--- config.mk ---
export PLATFORM = ihp-sg13g2
export DESIGN_NAME = spi_mode0_rx
export DESIGN_NICKNAME = d
export VERILOG_FILES = /design/src/rtl/spi_mode0_rx.sv
export SDC_FILE = /design/constraint.sdc
export NUM_CORES = 1
export LEC_CHECK = 0
export BUFFER_PORTS_ARGS = -buffer_cell sg13g2_buf_2
export CAP_MARGIN = 0
export CORE_ASPECT_RATIO = 0.9
export CORE_MARGIN = 20
export CORE_UTILIZATION = 53
export DETAILED_ROUTE_END_ITERATION = 10
export MAX_ROUTING_LAYER = Metal4
export PLACE_DENSITY = 0.77
export SLEW_MARGIN = 15
export SYNTH_ARGS = -nofsm -noshare
export SYNTH_HDL_FRONTEND = slang
export SYNTH_SLANG_ARGS = --single-unit
export TNS_END_PERCENT = 5
--- constraint.sdc ---
create_clock -name clk -period 1.3 [get_ports clk]
set_input_delay 0.13 -clock clk [delete_from_list [all_inputs] [get_ports clk]]
set_output_delay 0.13 -clock clk [all_outputs]
set_load 0.01 [all_outputs]
--- src/rtl/spi_mode0_rx.sv ---
// SPI mode-0 slave receiver: oversamples SCLK/MOSI/CS, assembles MSB-first words
// and hands them to the local consumer through a small first-word-fall-through FIFO.
`timescale 1ns/1ps
module spi_mode0_rx #(
    parameter int DATA_W      = 8,
    parameter int SYNC_STAGES = 2,
    parameter int FIFO_DEPTH  = 4
) (
    input  logic              clk,
    input  logic              rst_n,
    input  logic              SCLK,
    input  logic              MOSI,
    input  logic              CS,
    output logic [DATA_W-1:0] rx_data,
    output logic              rx_valid,
    input  logic              rx_ready,
    output logic              frame_err,
    output logic              overflow,
    output logic              busy
);
    localparam int BIT_W = $clog2(DATA_W);
    localparam int PTR_W = $clog2(FIFO_DEPTH);
    localparam int CNT_W = $clog2(FIFO_DEPTH + 1);

    typedef enum logic {IDLE, SHIFT} state_t;

    logic [SYNC_STAGES-1:0] sclk_sync_reg;
    logic [SYNC_STAGES-1:0] mosi_sync_reg;
    logic [SYNC_STAGES-1:0] cs_sync_reg;
    logic                   sclk_prev_reg;
    logic                   sclk_s;
    logic                   mosi_s;
    logic                   cs_s;
    logic                   sclk_rise;

    state_t                 state_reg;
    state_t                 state_next;
    logic [DATA_W-2:0]      shift_reg;
    logic [DATA_W-2:0]      shift_next;
    logic [BIT_W-1:0]       bit_cnt_reg;
    logic [BIT_W-1:0]       bit_cnt_next;
    logic                   frame_err_reg;
    logic                   frame_err_next;
    logic                   overflow_reg;
    logic                   overflow_next;
    logic                   push;
    logic [DATA_W-1:0]      push_word;

    logic [DATA_W-1:0]      mem [FIFO_DEPTH];
    logic [PTR_W-1:0]       wr_ptr_reg;
    logic [PTR_W-1:0]       rd_ptr_reg;
    logic [CNT_W-1:0]       count_reg;
    logic                   full;
    logic                   pop;
    logic                   wr_en;

    // All three lines share one chain depth so MOSI stays aligned with its SCLK edge.
    always_ff @(posedge clk or negedge rst_n) begin
        if (!rst_n) begin
            sclk_sync_reg <= '0;
            mosi_sync_reg <= '0;
            cs_sync_reg   <= '1;
            sclk_prev_reg <= 1'b0;
        end else begin
            sclk_sync_reg <= {sclk_sync_reg[SYNC_STAGES-2:0], SCLK};
            mosi_sync_reg <= {mosi_sync_reg[SYNC_STAGES-2:0], MOSI};
            cs_sync_reg   <= {cs_sync_reg[SYNC_STAGES-2:0], CS};
            sclk_prev_reg <= sclk_s;
        end
    end

    assign sclk_s    = sclk_sync_reg[SYNC_STAGES-1];
    assign mosi_s    = mosi_sync_reg[SYNC_STAGES-1];
    assign cs_s      = cs_sync_reg[SYNC_STAGES-1];
    assign sclk_rise = sclk_s & ~sclk_prev_reg;

    // Only DATA_W-1 bits are held: the final bit joins the word as it is pushed.
    assign push_word = {shift_reg, mosi_s};

    always_ff @(posedge clk or negedge rst_n) begin
        if (!rst_n) begin
            state_reg     <= IDLE;
            shift_reg     <= '0;
            bit_cnt_reg   <= '0;
            frame_err_reg <= 1'b0;
            overflow_reg  <= 1'b0;
        end else begin
            state_reg     <= state_next;
            shift_reg     <= shift_next;
            bit_cnt_reg   <= bit_cnt_next;
            frame_err_reg <= frame_err_next;
            overflow_reg  <= overflow_next;
        end
    end

    always_comb begin
        state_next     = state_reg;
        shift_next     = shift_reg;
        bit_cnt_next   = bit_cnt_reg;
        frame_err_next = 1'b0;
        push           = 1'b0;
        case (state_reg)
            IDLE: begin
                if (!cs_s) begin
                    state_next   = SHIFT;
                    shift_next   = '0;
                    bit_cnt_next = '0;
                end
            end
            SHIFT: begin
                // CS release takes priority over a coincident SCLK edge.
                if (cs_s) begin
                    state_next     = IDLE;
                    bit_cnt_next   = '0;
                    frame_err_next = (bit_cnt_reg != '0);
                end else if (sclk_rise) begin
                    shift_next = push_word[DATA_W-2:0];
                    if (bit_cnt_reg == BIT_W'(DATA_W - 1)) begin
                        push         = 1'b1;
                        bit_cnt_next = '0;
                    end else begin
                        bit_cnt_next = bit_cnt_reg + BIT_W'(1);
                    end
                end
            end
            default: state_next = IDLE;
        endcase
    end

    assign busy      = (state_reg == SHIFT);
    assign frame_err = frame_err_reg;
    assign overflow  = overflow_reg;

    assign rx_valid      = (count_reg != '0);
    assign full          = (count_reg == CNT_W'(FIFO_DEPTH));
    assign pop           = rx_valid & rx_ready;
    // A full FIFO still accepts a word when the head leaves in the same cycle.
    assign wr_en         = push & (~full | pop);
    assign overflow_next = push & full & ~pop;

    always_ff @(posedge clk) begin
        if (wr_en) begin
            mem[wr_ptr_reg] <= push_word;
        end
    end

    always_ff @(posedge clk or negedge rst_n) begin
        if (!rst_n) begin
            wr_ptr_reg <= '0;
            rd_ptr_reg <= '0;
            count_reg  <= '0;
        end else begin
            if (wr_en) begin
                wr_ptr_reg <= wr_ptr_reg + PTR_W'(1);
            end
            if (pop) begin
                rd_ptr_reg <= rd_ptr_reg + PTR_W'(1);
            end
            case ({wr_en, pop})
                2'b10:   count_reg <= count_reg + CNT_W'(1);
                2'b01:   count_reg <= count_reg - CNT_W'(1);
                default: count_reg <= count_reg;
            endcase
        end
    end

    // Gate the head so an empty FIFO presents zero rather than stale storage.
    assign rx_data = rx_valid ? mem[rd_ptr_reg] : '0;

endmodule

After elaboration in Yosys (flattened, before gate mapping)
Memories as Yosys holds them, arrays and structs flattened.
Index checks and enable logic that the tools add are counted.
{"block": "totals", "elab_cells": 61, "input_bits": 6, "ram_bits": 32, "n_memories": 1, "ff_bits": 27, "output_inout_bits": 12}
{"memory": "mem", "depth": 4, "width": 8, "read_ports": 1, "rd_clocked_by_memory_dff": 0, "write_ports": 1, "line": "49", "rtl": "logic [DATA_W-1:0] mem [FIFO_DEPTH];"}
{"block": "op_classes", "n_reduce_logical": 5, "mux": 20, "bitwise": 10, "eq_ne": 8, "n_addsub": 5}
{"cell": "7-bit two-way mux", "count": 3}
{"cell": "7-bit case mux with 2 select lines", "count": 1}
{"cell": "3-bit two-way mux", "count": 4}
{"cell": "3-bit case mux with 2 select lines", "count": 2}
{"cell": "1-bit two-way mux", "count": 9}
{"cell": "8-bit two-way mux", "count": 1}
{"cell": "3-bit by 1-bit adder with 3-bit output (second input constant)", "count": 2}
{"cell": "3-bit equality test (second input constant)", "count": 2}
{"cell": "2-bit inequality test (second input constant)", "count": 3}
{"cell": "3-bit nonzero test", "count": 2}
{"cell": "1-bit bitwise AND", "count": 5}
{"cell": "2-bit by 1-bit adder with 2-bit output (second input constant)", "count": 2}
{"cell": "1-bit inverter", "count": 4}
{"cell": "3-bit inequality test (second input constant)", "count": 1}
{"cell": "3-bit AND reduction", "count": 1}
{"cell": "3-bit by 1-bit subtractor with 3-bit output (second input constant)", "count": 1}
{"cell": "2-bit by 1-bit equality test with 1-bit output (second input constant)", "count": 1}
{"cell": "2-bit equality test (second input constant)", "count": 1}
{"cell": "2-bit AND reduction", "count": 1}
{"cell": "2-bit nonzero test", "count": 1}
{"cell": "1-bit bitwise OR", "count": 1}

Longest topological paths before layout
Gate-level depths: netlist (run 1).
{"block": "depth", "word_depth": 8, "mapped_depth": 7}

Worst setup path before layout (run 1)
Ideal clock, no wire load.
{"block": "synth_path", "kind": "flip-flop to flip-flop", "start": "register bit_cnt_reg[0]", "end": "memory mem[0][0]", "setup_time_ns": 0.122, "t_required_ns": 1.178, "arrival_ns": 1.145, "synth_period_minus_slack_ns": 1.267, "path_slack_ns": 0.033, "stages_incl_launch_ff": 6, "cell_sequence": "dfrbpq_1 -> nand3b_1 -> or3_1 -> buf_4 -> nor4_2 -> mux2_1"}
{"block": "synth_via", "elab_chain_len": 8}
{"element": "start: declaration", "line": "40", "rtl": "logic [BIT_W-1:0] bit_cnt_reg;"}
{"element": "start signal: assignment", "line": "90", "rtl": "bit_cnt_reg <= bit_cnt_next;"}
{"element": "3-bit equality test", "line": "118", "rtl": "if (bit_cnt_reg == BIT_W'(DATA_W - 1)) begin"}
{"element": "1-bit two-way mux", "line": "118"}
{"element": "1-bit two-way mux", "line": "116", "rtl": "end else if (sclk_rise) begin"}
{"element": "1-bit two-way mux", "line": "112", "rtl": "if (cs_s) begin"}
{"element": "1-bit two-way mux", "line": "102", "rtl": "case (state_reg)"}
{"element": "1-bit bitwise AND", "line": "138", "rtl": "assign wr_en = push & (~full | pop);"}
{"element": "1-bit two-way mux", "line": "142", "rtl": "if (wr_en) begin"}
{"element": "1-bit two-way mux (implied by the code)", "line": "143", "rtl": "mem[wr_ptr_reg] <= push_word;"}
{"element": "end: declaration", "line": "49"}
No other way between the ends.

Worst setup path in the final report (run 1)
{"block": "layout_path", "start": "register bit_cnt_reg[2]", "end": "memory mem[3][3]"}
The elaborated chain is that of the path after synthesis.

==> results of run 1 <==
cell type report:
class / count / area, um2 / area share
inverter: 6 / 32.7 / 0.00576
timing repair buffer: 40 / 396 / 0.0697
multi-input combinational: 121 / 1700 / 0.300
clock buffer: 17 / 392 / 0.0691
sequential: 59 / 2890 / 0.510
tie: 32 / 232 / 0.0409
clock inverter: 5 / 27.2 / 0.00480
worst min path at each step:
| stage | startpoint | end | slack (ns) | cells after the start |
|---|---|---|---|---|
| detailed placement | cs_sync_reg[0] | cs_sync_reg[1] | 0.19 | 0 |
| global route | rst_n | shift_reg[1] | 0.04 | 1 |
| global placement | cs_sync_reg[0] | cs_sync_reg[1] | 0.18 | 0 |
| finish | rst_n | shift_reg[1] | 0.05 | 1 |
| floorplan | MOSI | mosi_sync_reg[0] | 0.16 | 0 |
| CTS | rst_n | shift_reg[1] | 0.04 | 1 |
timing repair:
item,CTS,global route
setup buffers,0,3
hold buffers,4,0
setup endpoints to repair,11,32
hold endpoints to repair,4,0
pin swaps,0,5
gates resized for setup,3,4
per-layer routing:
metal	global-route usage	vias up	wire, um
Metal1	-	882	-
Metal2	0.144	689	3720
Metal3	0.0948	9	3160
Metal4	0	0	36
Metal5	-	-	0
placed cells by master, fill, tap and decap left out:
cell                   n
sg13g2_dfrbpq_1       58
sg13g2_nand4_1         1
sg13g2_buf_4           3
sg13g2_dfrbpq_2        1
sg13g2_nor2b_1         1
sg13g2_xnor2_1         5
sg13g2_buf_8          17
sg13g2_nor4_2          1
sg13g2_nand3b_1        4
sg13g2_inv_1          11
sg13g2_buf_2          21
sg13g2_dlygate4sd3_1   4
sg13g2_nand3_1         2
sg13g2_xor2_1          2
sg13g2_nor3_1          2
sg13g2_or3_1           2
sg13g2_nor3_2          1
sg13g2_mux2_1         33
sg13g2_nand2b_1        5
sg13g2_buf_1          12
sg13g2_a22oi_1         7
sg13g2_nor2_1          3
sg13g2_tiehi          32
sg13g2_and3_2          1
sg13g2_nor4_1          2
sg13g2_mux4_1          8
sg13g2_nor2_2          1
sg13g2_and2_1          9
sg13g2_o21ai_1        13
sg13g2_a21oi_1         3
sg13g2_nand2_1        15
report_power, final:
part | switching, uW | internal [uW]
Combinational | 147 | 320
Clock | 506 | 936
Sequential | 51.6 | 2530
critical path: cells and delay by family, from the launching register on:
kind	cells	cell delay, ns
and+or+nand+nor	4	0.72
DFF	1	0.20
muxes	1	0.19
metrics by stage:
stage                     power [uW]  setup slack [ns]  TNS (ns)  std cells  instance area [um2]
final                           4490            0.0781         0        280                 5670
after global routing            4610           0.00602         0        280                 5670
after CTS                       4500            0.0108         0        277                 5630
after detailed placement        3050          -0.00287  -0.00287        251                 5140
after global placement          3040            0.0539         0        251                 5140
after floorplan                 2970            0.0332         0        227                 4940
kinds of logic (layout without fill, tap and decap cells):
kind of cell / after synthesis / count (layout) / synth area share
flops: 59 / 59 / 0.613
simple gates: 50 / 50 / 0.100
mux: 41 / 41 / 0.192
compound gates: 23 / 23 / 0.0469
buf+inv: 15 / 68 / 0.0246
xor+xnor: 7 / 7 / 0.0216
other cells: 1 / 32 / 0.00154
==> run summary, run 1 <==
The run finished, with violations left. The checks that failed: max-fanout violations. The tools report the clock insertion delay at the later pin of the skew report as 0.33 ns. The routed length per instance is 24.7 um, and the number of CTS-inserted buffers is 17. The largest net degree at the start of global routing came out at 17. The net total in the final layout is 283, and the fraction of post-synthesis cell area in the top cell type by area is 0.613. The die is 129 um tall. The number of max-fanout violations in the final report is 1, and the post-synthesis cell type count is 28. The final hold violation count was 0; the CTS clock-pin slew for the worst setup and hold paths was 0.03 ns. For this run, the detailed router's first-pass iteration total came to 4. The post-synthesis register bit count was 59.

STA puts the critical path data arrival time at 1.43 ns. The per-instance average area after synthesis is 24.1 um2. The cell area power density came out at 791 nW/um2. The run gives 0.573 as the initial core utilization.

Counting I/O delays and the setup requirement, the final critical path takes 1.22 ns. Worst flop-to-flop path startpoint: bit_cnt_reg[2]. STA classifies the critical path endpoint as a flop.

Summed over all layers, the global routing overflow is 0. The antenna cell count is 0, and the portion of the clock cycle consumed by the worst path in the final layout is 0.940. The number of warning messages in the yosys log was 1. Master cell of the clock root buffer: sg13g2_buf_4.

For this run, the slowest stage of the critical path takes 0.26 ns. The initialized floorplan defines 22 standard-cell rows. The maximum fanout along the worst path was 8; the number of nets with antenna violations after routing was 0.

The longest clock path from root to sink contains 2 buffers. The via count of the first global-routing pass is 1,694, and the count of final setup violators is 0. Counting cells, the worst reg-to-reg path comes to 5.

The commonest cells after synthesis are sg13g2_dfrbpq_1, sg13g2_mux2_1, sg13g2_nand2_1. The path class of the tightest hold or removal check is in -> async. The routed design has 6.92 mm of wire.

The die boundary width was 139 um; the global-route usage over all layers was 0.0813. The filler cells instantiated in the layout total 357. For this run, the leading register cell type out of synthesis is sg13g2_dfrbpq_1. Origin of the worst setup path: bit_cnt_reg[2].

The tools report the utilization after layout as 0.690. The first global-routing pass estimated 11.0 mm of wire. In this run the static leakage power is 0.199 uW.

During tapcell insertion the tool placed 0 well taps. The endpoint identified for the worst register-to-register timing path is mem[3][3]. Area of the die: 18,000 um2. The setup check on the worst reg-to-reg path leaves a slack of 0.08 ns. For the placeable core area, the log shows 8220 um2. Using the TritonRoute via totals, the vias-per-cell ratio works out to 5.64. Tightest hold margin: 0.0477 ns. Summed over all instances, the cell type with the most area after synthesis is sg13g2_dfrbpq_1.

The critical path goes through nand3_1, or3_1, nor2_2, and3_2, mux2_1. The clock arrives with 0.00739 ns of skew. The type of the setup path with the least slack is reg -> reg.

The H-tree was split into 4 levels. The worst max-slew margin expressed relative to the limit is 0.891. For this block, the via count after detailed routing is 1,580. CTS saw 59 sinks. For the pin with the worst max-slew slack, the measured transition is 0.274 ns.

Fraction of final layout cells with drive strength greater than 1: 0.164. Compared with the post-synthesis result, the final layout area differs by 20.3%. The count of buffers from port buffering was 17; the number of top-level design ports was 18. The run gives 80 as the starting DRC count in detailed routing.

The critical path's slowest cell was sg13g2_and3_2. STA puts the critical path data required time at 1.51 ns. The max-cap violation count is 0. Yosys instantiated no cell more often than sg13g2_dfrbpq_1.

Setup repair after global routing left no endpoint under its margin. The most critical setup path has its endpoint at mem[3][3]. The congestion estimate from routability-driven global placement came to 0.590.

Number of flip-flops in the largest register: 32. Number of pins with negative max-slew slack in the final report: 0. After synthesis, the cell types taking the most area are sg13g2_dfrbpq_1, sg13g2_mux2_1, sg13g2_mux4_1. Static timing analysis puts the maximum clock frequency at 818 MHz. After detailed routing, the number of remaining DRC violations is 0. The wire-length estimate of the detail-placed layout is 4.83 mm.

The tools report the kind of launch point of the worst setup path as a flop. The run gives 0.613 as the share of the yosys chip area belonging to registers. TritonCTS built the clock tree.

IR analysis of the VDD net gives a maximum drop of 6.23 mV. Synthesis produced 196 cells. The initial antenna violation count was 0; the post-synthesis instance area was 4710 um2.
Power figures use the tool's default switching activity.
==> inputs of run 2 (changes only) <==
--- a/config.mk
+++ b/config.mk
@@ -12,7 +12,8 @@
 export CORE_UTILIZATION = 53
 export DETAILED_ROUTE_END_ITERATION = 10
 export MAX_ROUTING_LAYER = Metal4
-export PLACE_DENSITY = 0.77
+export PLACE_DENSITY = 0.87
+export SETUP_SLACK_MARGIN = 0.02
 export SLEW_MARGIN = 15
 export SYNTH_ARGS = -nofsm -noshare
 export SYNTH_HDL_FRONTEND = slang
==> run 2 against run 1 <==
  * The run still ends with max-fanout violations unresolved
  * Global-route usage hardly changed
  * Clock power hardly changed
  * Cell area is 0.13% lower
  * Sequential power is 2% higher
  * Utilization is 0.088 points lower
  * Count of clock-buffer cells in the layout stayed put
  * Power is 0.31% higher
  * Largest cell class unchanged
==> run summary, run 2 (same netlist as run 1, synthesis figures left out) <==
The run finished, with violations left. The checks that failed: max-fanout violations. The number of filler cells placed in the layout was 356 (-0.28%). The fraction of final layout cells with drive strength greater than 1 came out at 0.161 (-0.00357).

The initial antenna violation count was 0 (unchanged). The number of pins with negative max-slew slack in the final report is 0 (unchanged), and the largest voltage drop on the vdd net is 8.71 mV (+40%). The logs give 0 (unchanged) for the number of tap cells inserted and 11.2 mm (+1.3%) for the global-route wire length before repair.

Synthesis-to-layout area growth: 20.2%. The tools report the total number of H-tree levels as 4 (unchanged). The tree is rooted in a sg13g2_buf_4.

The detailed-route vias per instance was 5.68 (+0.57%); the global-route usage over all layers was 0.0812 (-0.000159). The cell count after placement is 253 (+0.80%). The run gives 5660 um2 (-0.13%) as the total non-filler cell area in the finished layout.

The portion of the clock cycle consumed by the worst path in the final layout is 0.945 (+0.00530), and the number of max-fanout violations in the final report is 1 (unchanged). The delay of the slowest cell on the worst path is 0.26 ns (about the same), and the number of flip-flops in the largest register is 32 (unchanged). The fmax came out at 814 MHz (-0.56%). The kind of cell with the highest combined delay along the critical path is flip-flops.

The number of nets with antenna violations after routing was 0 (unchanged); the number of top-level design ports was 18 (unchanged). CTS clock-pin slew for the worst setup and hold paths: 0.03 ns (about the same). The setup path with the least slack is of type reg -> out. The tightest min-delay check is of the in -> async type.

Walking the worst path, the cells encountered are buf_8, mux4_1, and2_1, buf_2. TritonCTS built the clock tree. The remaining routing DRC violations was 0 (unchanged); the starting DRC count in detailed routing was 65 (-19%). Total net switching power: 714 uW (+1.3%). The transition time at the pin with the least slew margin is 0.381 ns (+0.108 ns), and the largest buffer count on any clock path is 2 (unchanged). The net total in the final layout was 283 (unchanged). The number of vias after detailed routing is 1,589 (+0.57%). The Metal2 layer wirelength in the final routing was 3.94 mm (+5.9%); the final hold violation count was 0 (unchanged).

The switching portion of total power works out to 0.159 (+0.00159). The count of final setup violators came out at 0 (unchanged). The run gives 4.93 mm (+2.0%) as the half-perimeter wire length after detailed placement. The die height came out at 129 um (unchanged). For the final RePlAce weighted congestion, the log shows 0.578 (-2.1%).

The antenna cell count came out at 0 (unchanged). For this design, the slowest cell found on the critical path is sg13g2_dfrbpq_2. The clock insertion delay at the later pin of the skew report came out at 0.32 ns (about the same). The logs give 0 (unchanged) for the max-cap violation count and 0.00412 ns (-0.00327 ns) for the largest clock skew in the final design. The run gives 1.10 ns (-0.33 ns) as the data arrival time of the critical path. The run gives 17 (unchanged) as the largest net degree at the start of global routing.

The logs give 59 (unchanged) for the sink count of the clock tree and 43 um (+19%) for the total Metal4 wirelength after detailed routing. The cell area power density was 795 nW/um2 (+0.44%); the Metal3 wire length was 2.95 mm (-6.8%). The tools report the share of total power in combinational logic as 0.097 (-0.007). The run gives 3790 uW (+0.13%) as the internal power consumption. The run gives 17 (unchanged) as the number of CTS-inserted buffers. STA classifies the critical path startpoint as a flop.

For the utilization after layout, the log shows 0.689 (-0.000883). The total length of routed wires was 6.93 mm (+0.20%); the final standard cell count with taps included and fillers excluded was 280 (unchanged). Maximum fanout along the worst path: 6 (-2).

The count of standard-cell rows was 22 (unchanged); the final period demand of the worst path was 1.23 ns (+0.00689 ns). The logs give 0.582 (+0.007) for the relative contribution of sequential cells to total power and 0 ns (unchanged) for the setup TNS. The aggregate global routing overflow came out at 0 (unchanged).

The critical path depth in cells is 4 (-1), and the worst max-slew margin expressed relative to the limit is 0.848 (-0.0429). The logs give 1,770 (+4.5%) for the via count of the first global-routing pass and 18,000 um2 (unchanged) for the area of the die. The placeable core area came out at 8220 um2 (unchanged). Setup repair after global routing could not meet its margin everywhere. The count of buffers from port buffering is 17 (unchanged).

Routed length per instance: 24.7 um (+0.20%). Leaving out fill and tap cells, the most frequent cells in the layout are sg13g2_dfrbpq_1, sg13g2_mux2_1, sg13g2_tiehi. The instance area at placement came out at 5160 um2 (+0.35%).

The depth of the most critical reg-to-reg path works out to 6 (+1). The type of destination of the critical path is an output pin. The tools report the leakage power figure as 0.198 uW (-0.30%).

Leaving out fill and tap cells, the most frequent cell in the layout is sg13g2_dfrbpq_1. The required time at the endpoint of the critical path came out at 1.17 ns (-0.34 ns). The combined buffer and inverter count along the critical path works out to 2 (+2).

The logs give 0.320 (about the same) for the portion of total power attributed to the clock network and 0.573 (unchanged) for the initial core utilization. The iteration count of the initial detailed-routing pass was 4 (unchanged). The die boundary width works out to 139 um (unchanged).
## run 2: routing by layer
metal,up-vias,share of wire,GRT usage
Metal5,-,0,-
Metal2,698,0.57,0.152
Metal1,883,-,-
Metal4,0,0.0062,0
Metal3,8,0.43,0.0889
## run 2: per-stage QoR
| step | hold slack, ns | power, uW | worst slack, ns |
|---|---|---|---|
| 2_1_floorplan | 0.162 | 2970 | 0.0332 |
| 3_3_place_gp | 0.185 | 3050 | 0.102 |
| 3_5_place_dp | 0.186 | 3060 | 0.0742 |
| 4_1_cts | 0.0317 | 4520 | 0.0331 |
| 5_1_grt | 0.0291 | 4620 | 0.0155 |
| 6_report | 0.0419 | 4500 | 0.0712 |
## run 2: cell type report
type / instances / area, um2 / area share
clock buffers: 17 / 392 / 0.0692
clock inverters: 5 / 27.2 / 0.00480
inverters: 6 / 32.7 / 0.00577
multi-input cells: 121 / 1700 / 0.300
flip-flops and latches: 59 / 2890 / 0.511
tie cells: 32 / 232 / 0.0410
repair buffers: 40 / 386 / 0.0682
## run 2: worst paths after layout
check | from | end | slack, ns
worst max-delay path | rd_ptr_reg[0] | rx_data[2] | 0.07
worst min-delay path | rst_n | cs_sync_reg[0] | 0.04
worst max register to register | bit_cnt_reg[0] | count_reg[2] | 0.12
worst min register to register | mosi_sync_reg[0] | mosi_sync_reg[1] | 0.20
max in group asynchronous | rst_n | frame_err | 0.97
min in group clk | mosi_sync_reg[0] | mosi_sync_reg[1] | 0.20
## run 2: power by group through the flow
stage / clock network [uW] / registers [uW] / logic, uW
finish: 1440 / 2620 / 439
global route: 1540 / 2630 / 458
CTS: 1460 / 2620 / 437
detailed placement: 0 / 2640 / 428
global placement: 0 / 2630 / 422
floorplan: 0 / 2570 / 397
## run 2: repair_timing
action,4_1_cts,5_1_grt
resized for setup,3,4
endpoints found under the hold margin,4,0
setup buffers,0,1
setup endpoints to repair,9,21
hold buffers,4,0
pin swaps,1,1
==> inputs of run 3 (changes only) <==
--- a/config.mk
+++ b/config.mk
@@ -8,7 +8,7 @@
 export BUFFER_PORTS_ARGS = -buffer_cell sg13g2_buf_2
 export CAP_MARGIN = 0
 export CORE_ASPECT_RATIO = 0.9
-export CORE_MARGIN = 20
+export CORE_MARGIN = 22
 export CORE_UTILIZATION = 53
 export DETAILED_ROUTE_END_ITERATION = 10
 export MAX_ROUTING_LAYER = Metal4
==> run 3 against run 2 <==
  * The run still ends with max-fanout violations unresolved
  * Combinational power barely moved
  * Flip-flop and latch count did not move
  * Non-clock buffer count did not move
  * Critical path depth rose by 2
  * Die area rose by 6.0%
  * Sequential share of layout area fell by 0.28 points
  * Worst hold slack improved by 0.15 ns
  * Cell area rose by 0.67%
  * Register-to-register slack got worse by 0.03 ns
  * Via count rose by 2.6%
  * Critical path type is now reg -> reg
  * Largest power group unchanged
==> run summary, run 3 (same netlist as run 1, synthesis figures left out) <==
The initial core utilization is 0.548 (-0.0249), and the clock insertion delay at the later pin of the skew report is 0.33 ns (about the same). Traced cell by cell, the critical path runs through nand3_1, or3_1, nor2_2, nand3b_1, buf_4, mux2_1. The number of tap cells inserted was 0 (unchanged).

The portion of total power attributed to the clock network is 0.322 (+0.002). Leaving out fill and tap cells, the most frequent cells in the layout are sg13g2_dfrbpq_1, sg13g2_mux2_1, sg13g2_tiehi. The transition time at the pin with the least slew margin is 0.253 ns (-0.128 ns), and the global-route usage over all layers is 0.0768 (-0.00436). The run gives 0 (unchanged) as the aggregate global routing overflow.

The tools report the iteration count of the initial detailed-routing pass as 4 (unchanged). The internal power consumption is 3790 uW (about the same). The antenna cell count was 0 (unchanged). The net total in the final layout is 283 (unchanged). The logs give 0.580 (-0.002) for the relative contribution of sequential cells to total power and 4 (unchanged) for the total number of H-tree levels. The tools report the initial antenna violation count as 0 (unchanged). Portion of the clock cycle consumed by the worst path in the final layout: 0.933 (-0.0127). Worst max-slew margin expressed relative to the limit: 0.899 (+0.0511). The fmax was 825 MHz (+1.4%); the number of flip-flops in the largest register was 32 (unchanged).

For the number of CTS-inserted buffers, the log shows 17 (unchanged). The tools report the leakage power figure as 0.220 uW (+11%). Count of standard-cell rows: 23 (+4.5%). The number of nets with antenna violations after routing was 0 (unchanged); the via count of the first global-routing pass was 1,684 (-4.9%). The starting DRC count in detailed routing is 113 (+74%). In this run the worst hold path is classified as reg -> reg.

The area of the die is 19,100 um2 (+6.0%), and the total length of routed wires is 7.15 mm (+3.1%). The count of buffers from port buffering is 17 (unchanged). The type of destination of the critical path was a flop. Number of max-fanout violations in the final report: 1 (unchanged).

The cell area power density came out at 790 nW/um2 (-0.58%). The largest clock skew in the final design was 0.00345 ns (-0.000664 ns); the switching portion of total power was 0.159 (about the same). Tightest hold margin: 0.193 ns (+0.151 ns).

The run gives 0 (unchanged) as the count of final setup violators. The area growth from synthesis to layout is 21.0%. The CTS clock-pin slew for the worst setup and hold paths was 0.03 ns (about the same); the delay of the slowest cell on the worst path was 0.19 ns (-0.07 ns). The cell sitting at the root of the clock tree is a sg13g2_buf_4.

The checks that failed: max-fanout violations. The routed length per instance is 25.5 um (+3.1%), and the die height is 133 um (+3.1%). The final RePlAce weighted congestion is 0.602 (+4.2%), and the total net switching power is 715 uW (+0.12%). The kind of launch point of the worst setup path was a flop.

The logs give 0 (unchanged) for the final hold violation count and 18 (unchanged) for the number of top-level design ports. The tools report the half-perimeter wire length after detailed placement as 5.11 mm (+3.7%). Fraction of final layout cells with drive strength greater than 1: 0.179 (+0.0179).

The detailed-route vias per instance is 5.83 (+2.6%), and the number of filler cells placed in the layout is 388 (+9.0%). The logs give 8600 um2 (+4.5%) for the placeable core area and 1.42 ns (+0.32 ns) for the data arrival time of the critical path. The number of vias after detailed routing was 1,631 (+2.6%); the number of pins with negative max-slew slack in the final report was 0 (unchanged). The setup TNS is 0 ns (unchanged), and the max-cap violation count is 0 (unchanged). The global-route wire length before repair is 11.2 mm (+0.32%).

The critical path's slowest cell was sg13g2_dfrbpq_1. The final period demand of the worst path is 1.21 ns (-0.0165 ns), and the sink count of the clock tree is 59 (unchanged). The flow ran to the end, but the final reports show violations.

The tools report the largest net degree at the start of global routing as 17 (unchanged). The die boundary width came out at 143 um (+2.9%). The tools report the required time at the endpoint of the critical path as 1.51 ns (+0.34 ns). The maximum fanout along the worst path is 6 (unchanged), and the share of total power in combinational logic is 0.098 (about the same). For the largest buffer count on any clock path, the log shows 2 (unchanged).

The tools report the remaining routing DRC violations as 0 (unchanged). TritonCTS built the clock tree. Setup repair after global routing could not meet its margin everywhere.

The largest voltage drop on the vdd net is 4.95 mV (-43%). The type of the setup path with the least slack was reg -> reg. The leading cell type in the layout, fill and taps excluded was sg13g2_dfrbpq_1.
[run 3: cell type report]
| type | count | area, um2 | area share |
|---|---|---|---|
| clock buffer | 17 | 392 | 0.0687 |
| clock inverter | 5 | 27.2 | 0.00477 |
| inverter | 6 | 32.7 | 0.00573 |
| multi-input combinational | 121 | 1710 | 0.300 |
| sequential | 59 | 2900 | 0.508 |
| tie | 32 | 232 | 0.0407 |
| timing repair buffer | 40 | 410 | 0.0719 |
[run 3: stage by stage]
| step | total power [uW] | cell area, um2 | std cells | utilization | worst slack, ns |
|---|---|---|---|---|---|
| 3_5_place_dp | 3050 | 5140 | 252 | 0.598 | 0.0243 |
| 5_1_grt | 4640 | 5700 | 280 | 0.663 | 0.0129 |
| 6_report | 4510 | 5700 | 280 | 0.663 | 0.0877 |
| 4_1_cts | 4530 | 5670 | 280 | 0.659 | 0.0212 |
| 2_1_floorplan | 2970 | 4940 | 227 | - | 0.0332 |
| 3_3_place_gp | 3040 | 5140 | 252 | 0.598 | 0.0594 |
[run 3: path summary, 6_finish.rpt]
path                                    endpoint        startpoint  slack (ns)  cells after the start
worst min-delay path            mosi_sync_reg[1]  mosi_sync_reg[0]        0.19                      0
max in group asynchronous              frame_err             rst_n        0.64                      3
worst max-delay path                   mem[1][4]    cs_sync_reg[1]        0.09                      6
worst max register to register         mem[1][4]    cs_sync_reg[1]        0.09                      6
min in group asynchronous       mosi_sync_reg[0]             rst_n        0.37                      2
worst min register to register  mosi_sync_reg[1]  mosi_sync_reg[0]        0.19                      0
[run 3: what timing repair did]
action	CTS	global route
cloned	0	0
hold buffers	5	0
pin swaps	1	2
setup buffers	1	0
endpoints found under the hold margin	7	0
endpoints found under the setup margin	21	33
resized for setup	5	9
[run 3: worst max-delay path, delay by kind of cell, from the launching register on]
family	cells	cell delay, ns
muxes	1	0.14
buffers and inverters	1	0.14
DFF	1	0.19
and+or+nand+nor	4	0.62
[run 3: power by group through the flow]
stage                     registers (uW)  logic, uW  clock network, uW
after global placement              2630        412                  0
final                               2610        442               1450
after CTS                           2610        441               1470
after detailed placement            2630        418                  0
after floorplan                     2570        397                  0
after global routing                2620        461               1550
[run 3: metal layers]
layer | wire, um | share of wire | global-route usage
Metal5 | 0 | 0 | -
Metal2 | 4120 | 0.58 | 0.150
Metal3 | 2910 | 0.41 | 0.0799
Metal4 | 115 | 0.016 | 0
